[config.mk]
export PLATFORM = ihp-sg13g2
export DESIGN_NAME = branch_predict_resolve
export DESIGN_NICKNAME = d
export VERILOG_FILES = /design/src/rtl/branch_predict_resolve.sv
export SDC_FILE = /design/constraint.sdc
export NUM_CORES = 1
export LEC_CHECK = 0
export BUFFER_PORTS_ARGS = -buffer_cell sg13g2_buf_2
export CAP_MARGIN = 20
export CORE_ASPECT_RATIO = 0.9
export CORE_MARGIN = 25
export CORE_UTILIZATION = 58
export DETAILED_ROUTE_END_ITERATION = 12
export PLACE_DENSITY = 0.95
export SYNTH_ARGS = -nofsm -noshare
export SYNTH_HDL_FRONTEND = slang
export SYNTH_SLANG_ARGS = --single-unit
[constraint.sdc]
create_clock -name clk -period 2.3 [get_ports clk]
set_clock_uncertainty 0.05 [all_clocks]
set_input_delay 0.46 -clock clk [delete_from_list [all_inputs] [get_ports clk]]
set_output_delay 0.46 -clock clk [all_outputs]
set_load 0.005 [all_outputs]
[src/rtl/branch_predict_resolve.sv]
// Decode-stage branch resolution with a 2-bit saturating-counter branch history table.
// Prediction is looked up at fetch; conditional branches train the table when they resolve.
module branch_predict_resolve #(
  parameter int DW         = 32,
  parameter int BHT_IDX    = 6,
  parameter int PREDICT_EN = 1,
  parameter int CNT_W      = 16
) (
  input  logic             clk,
  input  logic             rst_n,
  input  logic [31:0]      if_pc,
  output logic             if_pred_taken,
  input  logic             id_valid,
  input  logic             id_stall,
  input  logic [31:0]      id_pc,
  input  logic [31:0]      id_inst,
  input  logic [DW-1:0]    id_ra,
  input  logic [DW-1:0]    id_rb,
  input  logic             id_pred_taken,
  output logic             res_valid,
  output logic [1:0]       res_sel,
  output logic             res_mispredict,
  output logic             res_flush,
  output logic [CNT_W-1:0] perf_br_cnt,
  output logic [CNT_W-1:0] perf_mp_cnt
);

  localparam int ENTRIES = 1 << BHT_IDX;

  logic [BHT_IDX-1:0] if_idx;
  logic [BHT_IDX-1:0] id_idx;
  logic [1:0]         bht_q [ENTRIES];
  logic [1:0]         ctr_cur;
  logic [1:0]         ctr_next;

  logic [5:0] opcode;
  logic [5:0] funct;
  logic       fire;
  logic       is_cond;
  logic       taken;
  logic       ra_le_zero;
  logic       bht_upd;
  logic [1:0] sel_next;
  logic       mp_next;

  logic       res_valid_reg;
  logic [1:0] res_sel_reg;
  logic       res_mp_reg;
  logic       res_flush_reg;
  logic [CNT_W-1:0] perf_br_reg;
  logic [CNT_W-1:0] perf_mp_reg;

  logic unused_bits;
  assign unused_bits = ^{if_pc[31:BHT_IDX+2], if_pc[1:0], id_pc[31:BHT_IDX+2], id_pc[1:0], id_inst[25:6]};

  assign if_idx = if_pc[BHT_IDX+1:2];
  assign id_idx = id_pc[BHT_IDX+1:2];
  assign opcode = id_inst[31:26];
  assign funct  = id_inst[5:0];
  assign fire   = id_valid & ~id_stall;

  // Signed ra <= 0 is just "sign bit set or all zero", so no signed compare is needed.
  assign ra_le_zero = id_ra[DW-1] | (id_ra == '0);

  always_comb begin
    is_cond  = 1'b0;
    taken    = 1'b0;
    sel_next = 2'b00;
    case (opcode)
      6'b000100: begin is_cond = 1'b1; taken = (id_ra == id_rb); end
      6'b000101: begin is_cond = 1'b1; taken = (id_ra != id_rb); end
      6'b000110: begin is_cond = 1'b1; taken = ra_le_zero;        end
      6'b000111: begin is_cond = 1'b1; taken = ~ra_le_zero;       end
      6'b000010, 6'b000011: sel_next = 2'b10;
      6'b000000: if (funct == 6'b001000 || funct == 6'b001001) sel_next = 2'b11;
      default: ;
    endcase
    if (is_cond && taken) sel_next = 2'b01;
  end

  assign mp_next = is_cond & (taken != id_pred_taken);

  // Counter training: saturating step toward the resolved direction.
  assign ctr_cur  = bht_q[id_idx];
  always_comb begin
    ctr_next = ctr_cur;
    if (taken) begin
      if (ctr_cur != 2'b11) ctr_next = ctr_cur + 2'b01;
    end else begin
      if (ctr_cur != 2'b00) ctr_next = ctr_cur - 2'b01;
    end
  end

  assign bht_upd = (PREDICT_EN != 0) && fire && is_cond;

  generate
    for (genvar gi = 0; gi < ENTRIES; gi++) begin : g_bht
      logic [1:0] ctr_reg;
      always_ff @(posedge clk) begin
        if (!rst_n)
          ctr_reg <= 2'b01;
        else if (bht_upd && (id_idx == BHT_IDX'(gi)))
          ctr_reg <= ctr_next;
      end
      assign bht_q[gi] = ctr_reg;
    end
  endgenerate

  // Lookup reads the registered entry, so a same-cycle update is not visible yet.
  assign if_pred_taken = (PREDICT_EN != 0) ? bht_q[if_idx][1] : 1'b0;

  always_ff @(posedge clk) begin
    if (!rst_n) begin
      res_valid_reg <= 1'b0;
      res_sel_reg   <= 2'b00;
      res_mp_reg    <= 1'b0;
      res_flush_reg <= 1'b0;
      perf_br_reg   <= '0;
      perf_mp_reg   <= '0;
    end else begin
      res_valid_reg <= fire;
      res_sel_reg   <= fire ? sel_next : 2'b00;
      res_mp_reg    <= fire & mp_next;
      res_flush_reg <= fire & (mp_next | sel_next[1]);
      if (fire && is_cond && !(&perf_br_reg))
        perf_br_reg <= perf_br_reg + CNT_W'(1);
      if (fire && mp_next && !(&perf_mp_reg))
        perf_mp_reg <= perf_mp_reg + CNT_W'(1);
    end
  end

  assign res_valid      = res_valid_reg;
  assign res_sel        = res_sel_reg;
  assign res_mispredict = res_mp_reg;
  assign res_flush      = res_flush_reg;
  assign perf_br_cnt    = perf_br_reg;
  assign perf_mp_cnt    = perf_mp_reg;

endmodule

## Word level (Yosys, flattened, before mapping)

Cells that the tools add are included.

| storage, ports and cells | value |
|---|---|
| bits in registers | 165 |
| input port bits | 165 |
| output and inout port bits | 38 |
| word-level logic and storage cells | 256 |

| cells by class | value |
|---|---|
| add/subtract/negate cells | 4 |
| $lt $le $gt $ge | 2 |
| equality and inequality tests | 75 |
| muxes and demuxes | 14 |
| bitwise gates (word level) | 10 |
| reductions and logical operators | 81 |

Operator list:

| kind | count |
|---|---|
| $eq A6 B6 Y1 const B | 32 |
| $eq A6 B5 Y1 const B | 16 |
| $logic_and A1 B1 Y1 | 69 |
| $eq A6 B4 Y1 const B | 10 |
| $eq A6 B3 Y1 const B | 8 |
| $add A16 B1 Y16 const B | 2 |
| $eq A32 B32 Y1 | 1 |
| $logic_not A32 Y1 | 1 |
| $ne A32 B32 Y1 | 1 |
| $reduce_and A16 Y1 | 2 |
| $bmux W2 S6 | 2 |
| $eq A6 B2 Y1 const B | 4 |
| $mux W2 | 9 |
| $ge A7 B7 Y1 const B | 2 |
| $not A6 Y7 | 2 |
| $logic_not A6 Y1 | 2 |
| $eq A6 B1 Y1 const B | 1 |
| $and A1 B1 Y1 | 4 |
| $pmux W1 S4 | 1 |
| $pmux W2 S2 | 1 |
| $reduce_or A4 Y1 | 1 |
| $add A2 B1 Y2 const B | 1 |
| $logic_not A1 Y1 | 2 |
| $ne A2 B2 Y1 const B | 1 |
| 9 further kinds | 11 |

## Longest topological paths before layout

Gate-level depths: netlist (run 1).

| depth | value |
|---|---|
| depth in word-level cells | 8 |
| depth in mapped cells | 12 |
| depth with buffers taken out | 7 |

## Least setup slack after synthesis (run 1)

OpenSTA, ideal clock, no wires.

| timing | value |
|---|---|
| path type | input to output |
| start point | in if_pc[2] |
| end point | out if_pred_taken |
| arrival | 1.603 ns |
| data required time | 1.790 ns |
| path slack | 0.187 ns |
| stages on the path | 5 |
| buffers on the path | 2 |
| cells stage by stage | buf_1 -> buf_2 -> mux4_1 -> mux4_1 -> mux4_1 |

| between the ends | value |
|---|---|
| cells in the longest elaborated chain, start to end | 4 |

RTL lines:

| what | RTL line | source |
|---|---|---|
| start, declared | 11 | `input logic [31:0] if_pc,` |
| $not A6 Y7 (implied by the code) | 110 | `assign if_pred_taken = (PREDICT_EN != 0) ? bht_q[if_idx][1] : 1'b0;` |
| $bmux W2 S6 | 110 |  |
| $mux W2 (implied by the code) (2 in a row) | 110 |  |
| end, declared | 12 | `output logic if_pred_taken,` |

No other way between the ends. The select of a mux whose other input is x is not followed.

## Final worst setup path (run 1)

| timing | value |
|---|---|
| start point | in id_pc[2] |
| end point | reg g_bht[45].ctr_reg[1] |

| between the ends | value |
|---|---|
| cells in the longest elaborated chain, start to end | 7 |
| elaborated cells between the ends (all ways) | 13 |
| classes of those cells | add/sub (2); eq/ne (2); mux (6); bitwise (1); reduce/logical (2) |

RTL lines:

| what | RTL line | source |
|---|---|---|
| start, declared | 15 | `input logic [31:0] id_pc,` |
| $not A6 Y7 (implied by the code) | 84 | `assign ctr_cur = bht_q[id_idx];` |
| $bmux W2 S6 | 84 |  |
| $mux W2 (implied by the code) (2 in a row) | 84 |  |
| $sub A2 B1 Y2 (tied with other cells) | 90 | `if (ctr_cur != 2'b00) ctr_next = ctr_cur - 2'b01;` |
| $mux W2 (on tied branches) | 90, 88 |  |
| $mux W2 | 87 | `if (taken) begin` |
| end signal, assigned | 103 | `ctr_reg <= ctr_next;` |
| end, declared | 98 | `logic [1:0] ctr_reg;` |

Parallel ways exist; a longest one is shown, timed or not. The select of a mux whose other input is x is not followed.
A chain may end at the register's enable or synchronous reset.

==> results.py, run 1 <==
metrics = {
    "outcome": {
        "status": "complete, but fails checks",
        "violations": "max-fanout violations",
    },
    "sta": {
        "fin_hold_ws_ps": 261,
        "max_freq_mhz": 446,
        "drv_fanout": 1,
        "relSlewSlack": 0.814,
        "period_minus_slack_ps": 2240,
        "rsz0062_at_grt": "false",
        "min_period_over_period": 0.974,
        "finalSetupViolations": 0,
        "hold_viol": 0,
        "worst_pin_slew_ps": 467,
        "drv_slew": 0,
    },
    "routing": {
        "vias_per_cell": 6.93,
        "wl_per_cell_um": 32.1,
        "num_vias": 10900,
        "drcViolationCount": 0,
        "drt_pass1_iterations": 5,
        "drtIter0Drc": 1057,
        "ant_nets": 0,
        "routed_wl_um": 50400,
    },
    "final_layout": {
        "fillers": 1331,
        "largest_reg_flops": 128,
        "fin_cells": 1569,
        "mostFrequentLayoutCell": "nand2_1",
        "utilization": 0.715,
        "fin_nets": 1731,
        "area_delta_synth_final_pct": 20.5,
        "final_cell_mix": "nand2_1 (217), dfrbpq_1 (165), tiehi (165), buf_2 (144), o21ai_1 (133)",
        "drive_above_1_share": 0.147,
        "antenna_cells": 0,
    },
    "setup_path": {
        "crit_start": "id_pc[2]",
        "cp_slowest_cell": "mux4_1",
        "cp.required_ps": 2490,
        "cp_slowest_stage_delay_ps": 290,
        "reg2reg_from": "g_bht[46].ctr_reg[1]",
        "critPathTopFamily": "buffers and inverters",
        "worstSetupEndpointType": "register",
        "path_cells": "buf_2 -> buf_4 -> mux4_1 -> a22oi_1 -> a21oi_1 -> nor4_2 -> nand2_1 -> a21oi_2 -> buf_8 -> buf_8 -> buf_1 -> o21ai_1",
        "cp-start-kind": "input pin",
        "cp.buffers_inverters": 5,
        "cpMostUsedCell": "buf_8",
        "arrival_ps": 2430,
        "crit_type": "input pin to register",
        "crit_fanout": 8,
    },
    "synthesis": {
        "synth_top_cell_area_share": 0.417,
        "syn_inst": 1192,
        "ys_types": 34,
        "yosys.area_share.simple": 0.236,
        "synth_compound_area_frac": 0.110,
        "synth_comb_area_leader": "simple AND/OR/NAND/NOR gates",
        "synthTopCellsByArea": "dfrbpq_1 (42%), mux4_1 (10%), nand2_1 (8.1%), o21ai_1 (6.2%), nand3_1 (4.1%)",
        "syn_avg_cell_area_um2": 16.2,
        "yosys.area.top_type": "dfrbpq_1",
        "yosys.area_share.xor_xnor": 0.0337,
        "seq_area_frac_synth": 0.417,
        "synthFlopType": "dfrbpq_1",
        "synthMuxAreaShare": 0.133,
        "ys_seq_elements": 165,
        "syn_area_um2": 19400,
        "yosysWarnings": 1,
    },
    "clock_network": {
        "cts_sinks": 165,
        "clock-root-buffer": "buf_8",
        "cts_hold_buf": 0,
        "clockBufferDepth": 3,
        "clk_latency_ps": 380,
        "numCtsBuffers": 49,
        "tritoncts": "done",
        "htreeDepth": 5,
        "cts.clk_slew.worst_paths_ps": 30,
    },
    "global_route": {
        "grt_max_degree": 17,
        "antenna_found_initial": 0,
        "first_global_vias": 10400,
        "gr-usage-all-layers": 0.120,
        "grt_pass1_wl_um": 75400,
        "grt_overflow": 0,
    },
    "floorplanning": {
        "taps": 0,
        "die_x_um": 243,
        "fp.dieArea_um2": 54200,
        "core_um2": 32700,
        "start_util": 0.593,
        "num_rows": 45,
        "die_h_um": 223,
        "io_pins": 203,
    },
    "power_and_ir_drop": {
        "p_leak_nw": 758,
        "powerDensity_nw_per_um2": 312,
        "peakVddDrop_v": 0.00616,
    },
    "worst_hold_path": {
        "hp-start": "g_bht[0].ctr_reg[1]",
        "holdCritPathClass": "register to register",
    },
    "placed_design": {
        "placed_cells": 1515,
        "gp_congestion": 0.557,
        "hpwl_um": 36500,
        "port_buffers": 129,
    },
    "run": {
        "drv_cap": 0,
    },
}
==> cell usage after synthesis, types with 3 or more instances <==
| cell | n |
|---|---|
| or3_1 | 3 |
| nor3_1 | 13 |
| buf_1 | 54 |
| nor4_1 | 23 |
| xnor2_1 | 35 |
| inv_1 | 14 |
| nor2_1 | 109 |
| nand2_1 | 217 |
| and2_1 | 24 |
| mux2_1 | 31 |
| dfrbpq_1 | 165 |
| o21ai_1 | 133 |
| xor2_1 | 10 |
| nor2b_1 | 9 |
| nand3_1 | 88 |
| and3_1 | 7 |
| nand4_1 | 23 |
| nor4_2 | 3 |
| nor3_2 | 5 |
| nand2b_1 | 11 |
| a22oi_1 | 16 |
| buf_4 | 20 |
| a21oi_1 | 78 |
| buf_2 | 19 |
| and4_1 | 4 |
| buf_8 | 14 |
| mux4_1 | 53 |
| or2_1 | 4 |
==> timing repair <==
item,4_1_cts,5_1_grt
hold endpoints to repair,0,0
cloned,0,0
setup buffers,0,0
setup endpoints to repair,7,1
resized for setup,1,1
==> cell type report <==
type                       instances  area, µm²  area share
multi-input combinational        903       9940       0.426
tie                              165       1200      0.0513
clock buffer                      49       1500      0.0644
sequential                       165       8080       0.346
timing repair buffer             268       2520       0.108
clock inverter                     5       27.2     0.00117
inverter                          14       76.2     0.00326
==> per-stage QoR <==
step / setup TNS [ps] / power [mW] / area, µm² / worst slack, ps
final: 0 / 7.29 / 23300 / 60.3
after global routing: 0 / 7.45 / 23300 / 34.1
after CTS: 0 / 7.27 / 23300 / 98.0
after detailed placement: -6760 / 4.23 / 21800 / -243
after global placement: -1640 / 4.22 / 21800 / -56.0
after floorplan: 0 / 4.08 / 20600 / 187
==> worst paths after layout <==
check	to	slack (ps)	cells after the start
max	g_bht[45].ctr_reg[1]	60	12
min	g_bht[0].ctr_reg[1]	260	2
max reg2reg	g_bht[45].ctr_reg[1]	320	10
min reg2reg	g_bht[0].ctr_reg[1]	260	2
==> cells by family (layout without fill, tap and decap cells) <==
family / Yosys count / in the layout
AND/OR/NAND/NOR: 544 / 544
AO/OA/AOI/OAI: 230 / 230
flip-flops: 165 / 165
buffers and inverters: 123 / 336
multiplexers: 84 / 84
XOR/XNOR: 45 / 45
other: 1 / 165
==> power by group <==
| part | total (mW) | internal [mW] | switching, mW |
|---|---|---|---|
| sequential | 3.73 | 3.73 | 0.000569 |
| clock | 3.06 | 2.07 | 0.986 |
| combinational | 0.507 | 0.231 | 0.275 |
| total | 7.29 | 6.03 | 1.26 |
==> worst min-delay path, stage by stage, from the launching register on <==
cell and delay (ps):
dfrbpq_1 190, nand3_1 50, o21ai_1 40
==> layer usage <==
layer | track usage | vias to the layer above | wire length, µm
Metal5 | 0 | - | 278
Metal4 | 0.0301 | 41 | 7410
Metal3 | 0.168 | 950 | 19400
Metal2 | 0.298 | 4930 | 23300
Metal1 | - | 4956 | -
No activity file was read; power rests on OpenSTA's default activity.
==> inputs of run 2 (changes only) <==
Settings changed: CORE_UTILIZATION 58 to 45, PLACE_DENSITY 0.95 to 0.79.
==> results.py, run 2 (same netlist as run 1, synthesis figures left out) <==
metrics = {
    "routing": {
        "ant_nets": 0,
        "drt_pass1_iterations": 5,
        "vias_per_cell": 6.33,
        "drcViolationCount": 0,
        "wl_per_cell_um": 29.1,
        "routed_wl_um": 45700,
        "drtIter0Drc": 669,
        "num_vias": 9951,
    },
    "clock_network": {
        "tritoncts": "done",
        "cts_resized": 0,
        "cts_hold_buf": 0,
        "numCtsBuffers": 49,
        "htreeDepth": 5,
        "cts_setup_buffers": 0,
        "clk_latency_ps": 370,
        "clockBufferDepth": 3,
        "cts.clk_slew.worst_paths_ps": 30,
        "clock-root-buffer": "buf_8",
        "cts_sinks": 165,
    },
    "setup_path": {
        "cp-start-kind": "input pin",
        "arrival_ps": 2380,
        "cp_slowest_stage_delay_ps": 270,
        "cp_slowest_cell": "mux4_1",
        "reg2regPathDepth": 11,
        "worstSetupEndpointType": "register",
        "cp.required_ps": 2490,
        "cpMostUsedCell": "buf_2",
        "cp.buffers_inverters": 7,
        "path_cells": "buf_2 -> buf_2 -> mux4_1 -> a22oi_1 -> a21oi_1 -> nor4_2 -> buf_2 -> inv_1 -> a21oi_1 -> buf_2 -> buf_8 -> buf_1 -> o21ai_1",
        "path_depth": 13,
        "critPathTopFamily": "buffers and inverters",
        "crit_fanout": 8,
        "crit_type": "input pin to register",
    },
    "sta": {
        "drv_slew": 0,
        "hold_viol": 0,
        "drv_fanout": 1,
        "fin_hold_ws_ps": 241,
        "max_freq_mhz": 457,
        "period_minus_slack_ps": 2190,
        "min_period_over_period": 0.951,
        "rsz0062_at_grt": "false",
        "finalSetupViolations": 0,
        "worst_slack_ps": 112,
        "relSlewSlack": 0.833,
        "worst_pin_slew_ps": 418,
    },
    "power_and_ir_drop": {
        "peakVddDrop_v": 0.00809,
        "powerDensity_nw_per_um2": 310,
        "p_leak_nw": 1300,
    },
    "placed_design": {
        "port_buffers": 129,
        "gp_congestion": 0.541,
        "place_ws_ps": -222,
        "hpwl_um": 36500,
        "placed_cells": 1519,
    },
    "floorplanning": {
        "die_x_um": 269,
        "die_h_um": 247,
        "taps": 0,
        "start_util": 0.461,
        "fp.dieArea_um2": 66300,
        "io_pins": 203,
        "num_rows": 51,
        "core_um2": 42000,
    },
    "global_route": {
        "grt_pass1_wl_um": 68900,
        "antenna_found_initial": 0,
        "first_global_vias": 9880,
        "grt_overflow": 0,
        "gr-usage-all-layers": 0.0887,
        "grt_max_degree": 17,
    },
    "outcome": {
        "status": "complete, but fails checks",
        "violations": "max-fanout violations",
    },
    "final_layout": {
        "drive_above_1_share": 0.147,
        "final_cell_mix": "nand2_1 (217), dfrbpq_1 (165), tiehi (165), buf_2 (148), o21ai_1 (133)",
        "utilization": 0.556,
        "antenna_cells": 0,
        "fillers": 2280,
        "fin_cells": 1573,
        "seq_area_um2": 8080,
        "largest_reg_flops": 128,
        "mostFrequentLayoutCell": "nand2_1",
        "area_delta_synth_final_pct": 20.6,
        "multi_input_area_um2": 9930,
        "fin_nets": 1735,
    },
    "worst_hold_path": {
        "hold_depth": 3,
        "holdCritPathClass": "input pin to register",
    },
    "run": {
        "drv_cap": 0,
    },
}
-- run 2: worst paths after layout --
| check | endpoint | from | slack, ps |
|---|---|---|---|
| worst max register to register | g_bht[46].ctr_reg[0] | g_bht[51].ctr_reg[1] | 360 |
| worst max-delay path | g_bht[46].ctr_reg[0] | id_pc[2] | 110 |
| worst min-delay path | perf_br_cnt[15] | rst_n | 240 |
| worst min register to register | g_bht[53].ctr_reg[1] | g_bht[53].ctr_reg[1] | 250 |
-- run 2: through the flow --
stage                     total power [mW]  area (µm²)  setup TNS (ps)
final                                 7.24       23400               0
after global routing                  7.41       23400               0
after CTS                             7.25       23400               0
after detailed placement              4.23       21800           -5750
after global placement                4.22       21800           -1760
after floorplan                       4.08       20600               0
-- run 2: final cells by class --
type / count / share of cell area
multi-input combinational: 903 / 0.425
clock buffer: 49 / 0.0644
inverter: 14 / 0.00326
tie: 165 / 0.0513
sequential: 165 / 0.346
timing repair buffer: 272 / 0.109
clock inverter: 5 / 0.00116
-- run 2: routing by layer --
layer | wire length (µm) | track usage | share of wire | vias to the layer above
Metal1 | - | - | - | 4956
Metal2 | 22700 | 0.214 | 0.50 | 4589
Metal3 | 20200 | 0.142 | 0.44 | 396
Metal4 | 2740 | 0.00594 | 0.060 | 10
Metal5 | 69 | 0 | 0.0015 | -
-- run 2: power by group --
| part | total, mW | switching [mW] | internal, mW |
|---|---|---|---|
| logic | 0.483 | 0.259 | 0.224 |
| registers | 3.73 | 0.000622 | 3.73 |
| clock network | 3.04 | 0.966 | 2.07 |
-- run 2: worst min-delay path, cell delays in order --
cell     delay [ps]
buf_2            90
o21ai_1          50
inv_1            30
==> inputs of run 3 (changes only) <==
Settings changed: SETUP_SLACK_MARGIN set to 0.4.
==> results.py, run 3 (same netlist as run 1, synthesis figures left out) <==
metrics = {
    "outcome": {
        "status": "complete, but fails checks",
        "violations": "max-fanout violations",
    },
    "sta": {
        "setup_tns_ps": 0,
        "drv_fanout": 1,
        "min_period_over_period": 0.810,
        "finalSetupViolations": 0,
        "worst_pin_slew_ps": 416,
        "drv_slew": 0,
        "relSlewSlack": 0.834,
        "max_freq_mhz": 537,
        "hold_viol": 0,
        "period_minus_slack_ps": 1860,
        "rsz0062_at_grt": "true",
    },
    "clock_network": {
        "tritoncts": "done",
        "clk_latency_ps": 370,
        "clockBufferDepth": 3,
        "cts.clk_slew.worst_paths_ps": 30,
        "numCtsBuffers": 49,
        "clock-root-buffer": "buf_8",
        "htreeDepth": 5,
        "cts_sinks": 165,
        "cts_hold_buf": 0,
    },
    "final_layout": {
        "largest_reg_flops": 128,
        "antenna_cells": 0,
        "fillers": 2222,
        "fin_nets": 1739,
        "utilization": 0.563,
        "final_cell_mix": "nand2_1 (217), tiehi (165), dfrbpq_1 (160), buf_2 (143), o21ai_1 (133)",
        "multi_input_area_um2": 9980,
        "area_delta_synth_final_pct": 22.1,
        "mostFrequentLayoutCell": "nand2_1",
        "drive_above_1_share": 0.160,
        "seq_area_um2": 8090,
    },
    "setup_path": {
        "crit_type": "input pin to register",
        "arrival_ps": 2060,
        "cp.required_ps": 2500,
        "worstSetupEndpointType": "register",
        "cp-start-kind": "input pin",
        "crit_fanout": 8,
    },
    "routing": {
        "routed_wl_um": 46100,
        "wl_per_cell_um": 29.2,
        "ant_nets": 0,
        "num_vias": 10100,
        "drcViolationCount": 0,
        "drt_pass1_iterations": 5,
        "drtIter0Drc": 643,
        "vias_per_cell": 6.38,
    },
    "floorplanning": {
        "die_h_um": 247,
        "io_pins": 203,
        "die_x_um": 269,
        "taps": 0,
        "num_rows": 51,
        "fp.dieArea_um2": 66300,
        "core_um2": 42000,
        "start_util": 0.461,
    },
    "global_route": {
        "grt_overflow": 0,
        "first_global_vias": 9841,
        "grt_pass1_wl_um": 69000,
        "grt_max_degree": 17,
        "gr-usage-all-layers": 0.0888,
        "antenna_found_initial": 0,
    },
    "power_and_ir_drop": {
        "p_sw_frac": 0.168,
        "p_clk_frac": 0.418,
        "seq_power_share": 0.514,
        "powerDensity_nw_per_um2": 307,
        "p_int_mw": 6.03,
        "p_sw_mw": 1.22,
        "p_total_mw": 7.26,
        "combPwrFrac": 0.069,
        "peakVddDrop_v": 0.00585,
        "p_leak_nw": 1300,
    },
    "placed_design": {
        "gp_congestion": 0.531,
        "hpwl_um": 36700,
        "port_buffers": 129,
    },
    "run": {
        "drv_cap": 0,
    },
    "worst_hold_path": {
        "holdCritPathClass": "register to register",
    },
}
==> run 3: changes by cell type in the layout (fill, tap and decap cells not counted) <==
cell / previous run / this run
dfrbpq_1: 165 / 160
buf_8: 47 / 49
buf_16: 16 / 19
a21oi_2: 1 / 2
buf_4: 11 / 20
and3_2: 0 / 1
buf_2: 148 / 143
dfrbpq_2: 0 / 5
and3_1: 7 / 6
nor4_1: 23 / 19
nor4_2: 3 / 7
buf_1: 99 / 94
a21oi_1: 78 / 77
==> run 3: worst max-delay path: stages <==
cell and delay [ps]:
buf_4 140, buf_4 150, mux4_1 240, a22oi_1 120, a21oi_1 110, nor4_2 140, buf_2 140, inv_1 40
a21oi_1 120, buf_4 170, buf_2 150, o21ai_1 90
==> run 3: routing by layer <==
metal | vias up | part of all wire | track usage | wire length (µm)
Metal1 | 4969 | - | - | -
Metal2 | 4644 | 0.51 | 0.223 | 23600
Metal3 | 435 | 0.43 | 0.139 | 19700
Metal4 | 8 | 0.059 | 0.00252 | 2710
Metal5 | - | 0.00085 | 0 | 39
==> run 3: path summary, 6_finish.rpt <==
kind / start / slack (ps) / endpoint / cells after the start
setup / recovery: id_pc[2] / 440 / g_bht[10].ctr_reg[0] / 12
hold / removal: g_bht[19].ctr_reg[1] / 250 / g_bht[19].ctr_reg[1] / 2
setup reg to reg: perf_mp_cnt[0] / 480 / perf_mp_cnt[11] / 9
hold reg to reg: g_bht[19].ctr_reg[1] / 250 / g_bht[19].ctr_reg[1] / 2
==> run 3: power groups by stage <==
stage / Combinational (mW) / Clock [mW] / Sequential (mW)
2_1_floorplan: 0.321 / 0 / 3.76
3_3_place_gp: 0.462 / 0 / 3.76
3_5_place_dp: 0.469 / 0 / 3.76
4_1_cts: 0.476 / 3.04 / 3.73
5_1_grt: 0.531 / 3.17 / 3.73
6_report: 0.499 / 3.03 / 3.73
==> run 3: metrics by stage <==
step / area [µm²] / setup slack [ps] / hold WS (ps) / cells
after floorplan: 20600 / 407 / 226 / 1356
after global placement: 21900 / -10.9 / 242 / 1518
after detailed placement: 21900 / -22.1 / 245 / 1518
after CTS: 23500 / 377 / 253 / 1572
after global routing: 23700 / 338 / 273 / 1577
final: 23700 / 437 / 252 / 1577
==> run 3: final cells by class <==
cell class,instances,area share
multi-input combinational,903,0.422
tie,165,0.0506
sequential,165,0.342
timing repair buffer,276,0.118
clock inverter,5,0.00115
inverter,14,0.00322
clock buffer,49,0.0636
==> run 3: what timing repair did <==
action | CTS | global route
pin swaps | 1 | 13
setup buffers | 0 | 5
endpoints found under the setup margin | 57 | 110
gates resized for setup | 8 | 22
